[src/rtl/traffic_light_top.sv]
// Two-road intersection traffic-light controller.
// A prescaler produces a one-cycle tick every TICK_DIV clocks. Each tick
// either decrements the phase countdown or, on the last unit of the phase,
// advances to the next phase and reloads the countdown.
module traffic_light_top #(
    parameter int GREEN_TIME  = 30,
    parameter int YELLOW_TIME = 5,
    parameter int TICK_DIV    = 1
) (
    input  logic       clk,
    input  logic       rst_n,
    output logic [2:0] light1,
    output logic [2:0] light2,
    output logic [5:0] count
);

    // Prescaler width covers 0..TICK_DIV-1; at least one bit so that
    // TICK_DIV=1 still elaborates (the prescaler then sits at zero).
    localparam int PW = (TICK_DIV > 1) ? $clog2(TICK_DIV) : 1;
    localparam logic [PW-1:0] PRE_MAX = PW'(TICK_DIV - 1);

    localparam logic [5:0] GREEN_CNT  = 6'(GREEN_TIME);
    localparam logic [5:0] YELLOW_CNT = 6'(YELLOW_TIME);

    localparam logic [2:0] LAMP_RED    = 3'b100;
    localparam logic [2:0] LAMP_YELLOW = 3'b010;
    localparam logic [2:0] LAMP_GREEN  = 3'b001;

    localparam logic [1:0] S0 = 2'd0;
    localparam logic [1:0] S1 = 2'd1;
    localparam logic [1:0] S2 = 2'd2;
    localparam logic [1:0] S3 = 2'd3;

    logic [PW-1:0] prescaler;
    logic          tick;
    logic [1:0]    state;

    logic [1:0]    next_state;
    logic [5:0]    next_len;
    logic [2:0]    next_light1;
    logic [2:0]    next_light2;

    assign tick = (prescaler == PRE_MAX);

    // Prescaler free-runs 0..TICK_DIV-1 and wraps on the tick cycle.
    always_ff @(posedge clk or posedge rst_n) begin
        if (rst_n) begin
            prescaler <= '0;
        end else if (tick) begin
            prescaler <= '0;
        end else begin
            prescaler <= prescaler + 1'b1;
        end
    end

    // Phase that follows the current one, with its length and lamp codes;
    // any unexpected encoding falls back to the S0 values.
    always_comb begin
        next_state  = S0;
        next_len    = GREEN_CNT;
        next_light1 = LAMP_GREEN;
        next_light2 = LAMP_RED;
        case (state)
            S0: begin
                next_state  = S1;
                next_len    = YELLOW_CNT;
                next_light1 = LAMP_YELLOW;
                next_light2 = LAMP_RED;
            end
            S1: begin
                next_state  = S2;
                next_len    = GREEN_CNT;
                next_light1 = LAMP_RED;
                next_light2 = LAMP_GREEN;
            end
            S2: begin
                next_state  = S3;
                next_len    = YELLOW_CNT;
                next_light1 = LAMP_RED;
                next_light2 = LAMP_YELLOW;
            end
            S3: begin
                next_state  = S0;
                next_len    = GREEN_CNT;
                next_light1 = LAMP_GREEN;
                next_light2 = LAMP_RED;
            end
            default: begin
                next_state  = S0;
                next_len    = GREEN_CNT;
                next_light1 = LAMP_GREEN;
                next_light2 = LAMP_RED;
            end
        endcase
    end

    // Phase register, countdown and lamp outputs update only on ticks.
    // A count of 1 (or an impossible 0) ends the phase so count never wraps.
    always_ff @(posedge clk or posedge rst_n) begin
        if (rst_n) begin
            state  <= S0;
            count  <= GREEN_CNT;
            light1 <= LAMP_GREEN;
            light2 <= LAMP_RED;
        end else if (tick) begin
            if (count > 6'd1) begin
                count <= count - 6'd1;
            end else begin
                state  <= next_state;
                count  <= next_len;
                light1 <= next_light1;
                light2 <= next_light2;
            end
        end
    end

endmodule

[config.mk]
export PLATFORM = ihp-sg13g2
export DESIGN_NAME = traffic_light_top
export DESIGN_NICKNAME = d
export VERILOG_FILES = /design/src/rtl/traffic_light_top.sv
export SDC_FILE = /design/constraint.sdc
export NUM_CORES = 1
export LEC_CHECK = 0
export ABC_AREA = 1
export BUFFER_PORTS_ARGS = -buffer_cell sg13g2_buf_2
export CORE_AREA = 22 22 85 88
export CTS_CLUSTER_DIAMETER = 120
export DETAILED_ROUTE_END_ITERATION = 8
export DIE_AREA = 0 0 107 110
export GPL_ROUTABILITY_DRIVEN = 0
export PLACE_DENSITY = 0.49
export REMOVE_ABC_BUFFERS = 1
export SLEW_MARGIN = 20
export SYNTH_ARGS = -nofsm -noshare
export SYNTH_HDL_FRONTEND = slang
export SYNTH_SLANG_ARGS = --single-unit
[constraint.sdc]
create_clock -name clk -period 0.8 [get_ports clk]
set_input_delay 0.04 -clock clk [delete_from_list [all_inputs] [get_ports clk]]
set_output_delay 0.04 -clock clk [all_outputs]
set_load 0.02 [all_outputs]
==> results of run 1 <==
[layout by cell type (no fill, tap or decap)]
cell type	instances
a21oi_1	3
and2_1	1
and3_1	1
buf_1	3
buf_2	17
buf_4	1
buf_8	1
dfrbpq_1	9
dfrbpq_2	4
inv_1	12
inv_2	1
nand2_1	18
nand2_2	3
nand3_1	2
nor2_1	3
nor2_2	2
o21ai_1	5
xnor2_1	1
xor2_1	1
[power groups by stage]
stage | Sequential [mW] | Clock [mW] | Combinational, mW
final | 0.835 | 0.208 | 0.0165
after global routing | 0.832 | 0.240 | 0.0183
after CTS | 0.829 | 0.217 | 0.0168
after detailed placement | 0.842 | 0 | 0.0166
after global placement | 0.842 | 0 | 0.0172
after floorplan | 0.842 | 0 | 0.00621
[flip-flops by register name, indices dropped and copies added (netlist names)]
register  cells
light2        3
state         1
light1        3
count         6
[per-stage QoR]
step | area, µm² | util [%] | setup slack [ns]
final | 1280 | 31.7 | 0.0612
after global routing | 1280 | 31.7 | -0.0160
after CTS | 1270 | 31.3 | 0.00530
after detailed placement | 1230 | 30.5 | 0.0151
after global placement | 1230 | 30.5 | 0.0351
after floorplan | 1050 | - | 0.0393
[worst reg2reg max path: cells and delay by family, from the launching register on]
| family | cells | stage delay [ns] |
|---|---|---|
| AOI/OAI and AO/OA | 1 | 0.10 |
| buffers and inverters | 2 | 0.17 |
| DFF | 1 | 0.22 |
| and+or+nand+nor | 2 | 0.13 |
[path summary, 6_finish.rpt]
check                                       from                     to  cells after the start
min reg2reg                light2[0]$_DFFE_PP0P_  light2[0]$_DFFE_PP0P_                      2
max in group asynchronous                  rst_n     count[3]$_DFF_PP1_                      3
min                                        rst_n  light1[1]$_DFFE_PP0P_                      2
min in group clk           light2[0]$_DFFE_PP0P_  light2[0]$_DFFE_PP0P_                      2
max reg2reg                   count[2]$_DFF_PP1_  light1[1]$_DFFE_PP0P_                      5
max                           count[2]$_DFF_PP1_  light1[1]$_DFFE_PP0P_                      5
[repair_timing]
item | in CTS | in global routing
pin swaps | 0 | 1
hold endpoints to repair | 0 | 0
setup endpoints to repair | 2 | 11
gates resized for setup | 1 | 5
[cell type report]
cell class	instances	area, µm²	area share [%]
Clock buffer	3	27.2	2.13
Clock inverter	1	5.44	0.426
Inverter	12	67.1	5.25
Multi-Input combinational cell	40	348	27.2
Sequential cell	13	644	50.4
Timing Repair Buffer	19	187	14.6
[routing by layer]
metal,share of wire (%),wire length (µm),vias up,GRT usage (%)
Metal1,-,-,254,-
Metal2,50,897,188,5.76
Metal3,50,893,0,4.20
Metal4,0,0,0,0
Metal5,0,0,-,0
[kinds of logic after synthesis]
logic type	synth area share, %
compound gates	6.76
xor+xnor	2.70
buf+inv	8.28
flops	59.3
simple gates	23.0
==> impl_metrics.yaml, run 1 <==
status:
  outcome: "finished, final reports clean"
setup_path:
  critPathArrivalTime_ns: 0.78
  cpLargestDelayFamily: "flip-flops"
  path_buf_inv: 2
  worst-setup-path-type: "reg -> reg"
  crit_required_ns: 0.84
  cpPeakStageDelay_ns: 0.22
  end_kind: "flip-flop"
  crit_top_cell: "nand2_2"
  slowest_stage: "dfrbpq_2"
  r2r_slack_ns: 0.06
  cp_max_fo: 7
  critical_path.cell_chain: "nand2_2 > inv_1 > nand2_2 > buf_4 > o21ai_1"
  cp-start-kind: "flip-flop"
power_and_ir_drop:
  pwr-share-comb_pct: 1.6
  intPower_uw: 921
  power_switching_uw: 138
  swShare_pct: 13.1
  clock_power_share_pct: 19.6
  irDropWorstVdd_uv: 6570
  total_power_mw: 1.06
  seq_power_share_pct: 78.8
  p_leak_nw: 176
  power_density_nw_per_um2: 828
clock_network:
  htree_num_levels: 1
  clock_path_buffers: 2
  clkLatencyLatePin_ns: 0.17
  cts_setup_buffers: 0
  clock-sinks: 13
  cts_tree: "done"
  cts_root_buf: "buf_2"
  path_clk_slew_ns: 0.07
  hold_buffers: 0
  cts_made_buffers: 3
sta:
  post-route-period-util_pct: 92.4
  clock.fmax_mhz: 1350
  slew_headroom_pct: 95.4
  min_period_ns: 0.739
  hold_violations: 0
  tightest_slew_ns: 0.114
  fin_setup_tns_ns: 0
  clock_skew_ns: 0.000689
  report.final.slew_viol_count: 0
  hold_slack_ns: 0.143
  setup_viol: 0
  rsz0062_at_grt: "true"
  drv_fanout: 0
floorplanning:
  core_region_area_um2: 4040
  rows: 17
  start_util_pct: 26.6
  die_h_um: 110
  ioPinCount: 14
  die-area_um2: 11800
  die_w_um: 107
  nWellTaps: 0
global_route:
  grt_overflow: 0
  grt_max_degree: 8
  antenna_found_initial: 0
  grt_util_all_layers_pct: 2.45
  grt_pass1_vias: 512
  grt_pass1_wl_um: 3070
synthesis:
  yosys-top-cells-area: "dfrbpq_1 (59%), nand2_1 (12%), inv_1 (5.6%)"
  yosysMostFrequentCell: "nand2_1"
  ys_ff_latch: 13
  syn_area_per_cell_um2: 16.0
  synthDistinctLibCells: 16
  synth_ff_type: "dfrbpq_1"
  yosysSeqAreaShare_pct: 59.3
  synthTopCellsByCount: "nand2_1 (18), dfrbpq_1 (13), inv_1 (11), o21ai_1 (5)"
  netlist_instances: 67
  synthesis.area_um2: 1070
  synth_top_area_share_pct: 59.3
  yosysWarnings: 1
  yosysTopAreaCell: "dfrbpq_1"
run:
  drv_cap: 0
detailed_routing:
  ant_nets: 0
  drc: 0
  finalWirelength_um: 1790
  vias_per_cell: 5.02
  vias: 442
  firstDrtPassIters: 2
  wl_per_cell_um: 20.4
  first_iter_violations: 16
placed_design:
  dp_cells: 84
  port_buffers: 13
  hpwl_um: 1460
final_layout:
  insertedDiodeCount: 0
  layout.nets: 91
  fillers: 284
  fin_cells: 88
  layout-area-overhead-vs-synth_pct: 19.1
  drive_above_1_share_pct: 33.0
min_path:
  hp-class: "in -> async"
No activity file was read; power rests on OpenSTA's default activity.
==> inputs of run 2 (changes only) <==
--- a/config.mk
+++ b/config.mk
@@ -12,7 +12,8 @@
 export DETAILED_ROUTE_END_ITERATION = 8
 export DIE_AREA = 0 0 107 110
 export GPL_ROUTABILITY_DRIVEN = 0
-export PLACE_DENSITY = 0.49
+export HOLD_SLACK_MARGIN = 0.05
+export PLACE_DENSITY = 0.47
 export REMOVE_ABC_BUFFERS = 1
 export SLEW_MARGIN = 20
 export SYNTH_ARGS = -nofsm -noshare
==> constraint.sdc (replaced) <==
create_clock -name clk -period 0.9 [get_ports clk]
set_input_delay 0.045 -clock clk [delete_from_list [all_inputs] [get_ports clk]]
set_output_delay 0.045 -clock clk [all_outputs]
set_load 0.02 [all_outputs]
==> run 2 against run 1 <==
Sequential cell count is the same. Worst setup slack improved by 0.040 ns. Utilization is 0.90 points lower. Register-to-register slack gained 0.04 ns. Combinational power down 19%. Critical path depth did not move. Sequential power shrank 12%. Via count down 1.8%. Clock power is 9% lower. Total power is 11% lower. Sequential share of layout area increased by 0.89 points. Die area unchanged. Critical path type unchanged. Largest cell class unchanged. Largest power group unchanged.
==> impl_metrics.yaml, run 2 (synthesis results as in run 1) <==
power_and_ir_drop:
  p_leak_nw: 180
  power_density_nw_per_um2: 755
  irDropWorstVdd_uv: 6080
  total_power_uw: 938
setup_path:
  slowest_stage: "dfrbpq_1"
  cp.depth: 5
  cp-start-kind: "flip-flop"
  end_kind: "flip-flop"
  r2r_slack_ns: 0.10
  cpLargestDelayFamily: "flip-flops"
  cp_max_fo: 7
  r2r_cells: 5
  path_buf_inv: 1
  crit_required_ns: 0.94
  crit_top_cell: "nand2_2"
  critical_path.cell_chain: "nand2_2 > nor2_2 > nand2_2 > buf_2 > o21ai_1"
  cpPeakStageDelay_ns: 0.25
  worst-setup-path-type: "reg -> reg"
  rr_startpoint: "count[1]$_DFF_PP1_"
  reg2reg_to: "light1[1]$_DFFE_PP0P_"
  critPathArrivalTime_ns: 0.84
placed_design:
  dpl_cell_area_um2: 1210
  hpwl_um: 1450
  dp_cells: 81
  port_buffers: 13
final_layout:
  finish.utilization_pct: 30.8
  layout.area.seq_um2: 637
  largest_reg_flops: 6
  multiInputGateArea_um2: 348
  final_cell_mix: "nand2_1 (18), buf_2 (17), dfrbpq_1 (13), inv_1 (12), o21ai_1 (5)"
  layout-area-overhead-vs-synth_pct: 15.7
  insertedDiodeCount: 0
  largest-register: "count"
  fin_cells: 85
  fillers: 274
  layout.nets: 88
  stdcell_area_um2: 1240
  drive_above_1_share_pct: 28.2
  largest_registers: "count: 6 flops, light1: 3 flops, light2: 3 flops"
  final_common_cell: "nand2_1"
detailed_routing:
  wl_metal4_um: 6
  vias: 434
  wl_per_cell_um: 20.6
  metal2Wirelength_um: 877
  route.metal3.wl_um: 866
  first_iter_violations: 15
  finalWirelength_um: 1750
  ant_nets: 0
  vias_per_cell: 5.11
  firstDrtPassIters: 3
  drc: 0
global_route:
  grt_pass1_vias: 497
  grt_overflow: 0
  antenna_found_initial: 0
  grt_util_all_layers_pct: 2.41
  grt_pass1_wl_um: 3010
  grt_max_degree: 8
sta:
  setup_viol: 0
  report.final.slew_viol_count: 0
  slew_headroom_pct: 91.9
  drv_fanout: 0
  clock_skew_ns: 0.00494
  tightest_slew_ns: 0.202
  min_period_ns: 0.799
  hold_violations: 0
  post-route-period-util_pct: 88.8
  fin_setup_tns_ns: 0
  clock.fmax_mhz: 1250
  rsz0062_at_grt: "false"
status:
  outcome: "finished, final reports clean"
run:
  drv_cap: 0
clock_network:
  hold_buffers: 0
  cts_root_buf: "buf_2"
  clkLatencyLatePin_ns: 0.17
  path_clk_slew_ns: 0.08
  cts_tree: "done"
  cts_made_buffers: 3
  htree_num_levels: 1
  cts_setup_buffers: 0
  clock-sinks: 13
  clock_path_buffers: 2
floorplanning:
  ioPinCount: 14
  core_region_area_um2: 4040
  nWellTaps: 0
  die-area_um2: 11800
  die_w_um: 107
  rows: 17
  start_util_pct: 26.6
  die_h_um: 110
min_path:
  hp-class: "in -> async"
## run 2: what timing repair did
item / in CTS / in global routing
endpoints found under the hold margin: 0 / 0
endpoints found under the setup margin: 0 / 2
gates resized for setup: 0 / 1
## run 2: routing by layer
layer | track usage [%] | part of all wire (%)
Metal2 | 5.31 | 50
Metal3 | 4.39 | 50
Metal4 | 0 | 0.34
Metal5 | 0 | 0
## run 2: worst reg2reg max path, stage by stage, from the launching register on
cell and delay [ns]:
dfrbpq_1 0.25, nand2_2 0.06, nor2_2 0.06, nand2_2 0.08, buf_2 0.12, o21ai_1 0.10
## run 2: layout make-up
type / count / area share, %
clock buffer: 3 / 2.19
timing repair buffer: 16 / 12.7
sequential: 13 / 51.2
inverter: 12 / 5.40
clock inverter: 1 / 0.438
multi-input combinational: 40 / 28.0
## run 2: metrics by stage
stage	hold WS (ns)	setup WS, ns
floorplan	0.244	0.139
global placement	0.295	0.0802
detailed placement	0.284	0.105
CTS	0.247	0.0482
global route	0.254	0.00754
finish	0.238	0.101
## run 2: worst max-delay path by stage
stage	endpoint	startpoint	slack, ns
detailed placement	light1[1]$_DFFE_PP0P_	count[1]$_DFF_PP1_	0.11
global route	light2[0]$_DFFE_PP0P_	count[1]$_DFF_PP1_	0.008
floorplan	light2[2]$_DFFE_PP1P_	count[1]$_DFF_PP1_	0.14
finish	light1[1]$_DFFE_PP0P_	count[1]$_DFF_PP1_	0.10
CTS	light1[1]$_DFFE_PP0P_	count[1]$_DFF_PP1_	0.05
global placement	light2[1]$_DFFE_PP0P_	count[1]$_DFF_PP1_	0.08
## run 2: report_power, final
| group | switching, mW | internal [mW] | total, mW |
|---|---|---|---|
| logic | 0.00805 | 0.00537 | 0.0134 |
| registers | 0 | 0.735 | 0.735 |
| clock network | 0.119 | 0.0705 | 0.189 |
| total | 0.127 | 0.811 | 0.938 |
==> inputs of run 3 (changes only) <==
--- a/config.mk
+++ b/config.mk
@@ -14,6 +14,7 @@
 export GPL_ROUTABILITY_DRIVEN = 0
 export HOLD_SLACK_MARGIN = 0.05
 export PLACE_DENSITY = 0.47
+export RECOVER_POWER = 25
 export REMOVE_ABC_BUFFERS = 1
 export SLEW_MARGIN = 20
 export SYNTH_ARGS = -nofsm -noshare
==> run 3 against run 2 <==
Register-to-register slack hardly changed. Largest cell class unchanged. Sequential power barely moved. Combinational power fell by 29%. Count of clock-buffer cells in the layout did not move. Non-clock buffer count unchanged. Worst hold slack got worse by 0.024 ns. Critical endpoint unchanged.
==> impl_metrics.yaml, run 3 (synthesis results as in run 1) <==
power_and_ir_drop:
  p_leak_nw: 181
  irDropWorstVdd_uv: 6090
  power_density_nw_per_um2: 762
  total_power_uw: 935
setup_path:
  crit_required_ns: 0.94
  cp-start-kind: "flip-flop"
  cp_max_fo: 7
  crit_top_cell: "nand2_2"
  r2r_slack_ns: 0.1
  cpLargestDelayFamily: "flip-flops"
  slowest_stage: "dfrbpq_1"
  r2r_cells: 5
  path_buf_inv: 1
  reg2reg_to: "light1[1]$_DFFE_PP0P_"
  worstSetupStartpoint: "count[1]$_DFF_PP1_"
  critPathArrivalTime_ns: 0.85
  rr_startpoint: "count[1]$_DFF_PP1_"
  worst-setup-path-type: "reg -> reg"
  cpPeakStageDelay_ns: 0.25
  end_kind: "flip-flop"
  critical_path.cell_chain: "nand2_2 > nor2_2 > nand2_2 > buf_2 > o21ai_1"
  cp.depth: 5
sta:
  hold_slack_ns: 0.215
  setup_viol: 0
  rsz0062_at_grt: "false"
  clock.fmax_mhz: 1240
  min_period_ns: 0.803
  clock_skew_ns: 0.00551
  setup_slack_ns: 0.0967
  fin_setup_tns_ns: 0
  report.final.slew_viol_count: 0
  post-route-period-util_pct: 89.3
  tightest_slew_ns: 0.200
  hold_violations: 0
  slew_headroom_pct: 92.0
  drv_fanout: 0
status:
  outcome: "finished, final reports clean"
final_layout:
  final_common_cell: "nand2_1"
  fillers: 275
  final_cell_mix: "nand2_1 (18), buf_2 (17), dfrbpq_1 (13), inv_1 (12), o21ai_1 (5)"
  insertedDiodeCount: 0
  largest-register: "count"
  layout.nets: 88
  drive_above_1_share_pct: 27.1
  largest_reg_flops: 6
  layout-area-overhead-vs-synth_pct: 14.2
  finish.utilization_pct: 30.4
  largest_registers: "count: 6 flops, light1: 3 flops, light2: 3 flops"
floorplanning:
  core_region_area_um2: 4040
  die_h_um: 110
  nWellTaps: 0
  die-area_um2: 11800
  start_util_pct: 26.6
  ioPinCount: 14
  rows: 17
  die_w_um: 107
clock_network:
  cts_made_buffers: 3
  clock-sinks: 13
  hold_buffers: 0
  cts_root_buf: "buf_2"
  cts_tree: "done"
  clkLatencyLatePin_ns: 0.17
  htree_num_levels: 1
  clock_path_buffers: 2
  path_clk_slew_ns: 0.08
global_route:
  grt_overflow: 0
  grt_pass1_vias: 497
  antenna_found_initial: 0
  grt_max_degree: 8
  grt_util_all_layers_pct: 2.41
  grt_pass1_wl_um: 3010
detailed_routing:
  vias: 431
  wl_per_cell_um: 20.8
  first_iter_violations: 16
  ant_nets: 0
  vias_per_cell: 5.07
  drc: 0
  finalWirelength_um: 1770
  firstDrtPassIters: 3
placed_design:
  port_buffers: 13
  place_worst_setup_slack_ns: 0.105
  hpwl_um: 1450
min_path:
  hp-class: "in -> async"
run:
  drv_cap: 0
-- run 3: changes by cell type in the layout (fill, tap and decap cells not counted) --
| cell | change |
|---|---|
| buf_8 | -1 |
| buf_1 | +1 |
-- run 3: cell type report --
cell class / count / area [µm²] / share of cell area, %
flip-flops and latches: 13 / 637 / 51.9
multi-input cells: 40 / 348 / 28.4
repair buffers: 16 / 142 / 11.5
inverters: 12 / 67.1 / 5.47
clock buffers: 3 / 27.2 / 2.22
clock inverters: 1 / 5.44 / 0.444
-- run 3: worst max path at each step --
| stage | to | slack, ns |
|---|---|---|
| floorplan | light2[2]$_DFFE_PP1P_ | 0.14 |
| global placement | light2[1]$_DFFE_PP0P_ | 0.08 |
| detailed placement | light1[1]$_DFFE_PP0P_ | 0.11 |
| CTS | light1[1]$_DFFE_PP0P_ | 0.05 |
| global route | light2[0]$_DFFE_PP0P_ | 0.008 |
| finish | light1[1]$_DFFE_PP0P_ | 0.1 |
-- run 3: metal layers --
| metal | track usage, % | wire length [µm] | vias up | share of wire, % |
|---|---|---|---|---|
| Metal1 | - | - | 248 | - |
| Metal2 | 5.31 | 896 | 177 | 51 |
| Metal3 | 4.39 | 867 | 6 | 49 |
| Metal4 | 0 | 4 | 0 | 0.23 |
| Metal5 | 0 | 0 | - | 0 |
-- run 3: through the flow --
stage,area (µm²),cells
finish,1230,85
global route,1230,85
CTS,1240,85
detailed placement,1210,81
global placement,1210,81
floorplan,1050,65
-- run 3: where the power goes --
group	total, mW	switching (mW)	internal, mW
registers	0.735	0	0.735
logic	0.00952	0.00758	0.00194
clock network	0.190	0.119	0.0705
total	0.935	0.127	0.807
-- run 3: what timing repair did --
| item | 4_1_cts | 5_1_grt |
|---|---|---|
| setup endpoints to repair | 0 | 2 |
| gates resized for setup | 0 | 1 |
| hold endpoints to repair | 0 | 0 |
| setup buffers | 0 | 0 |
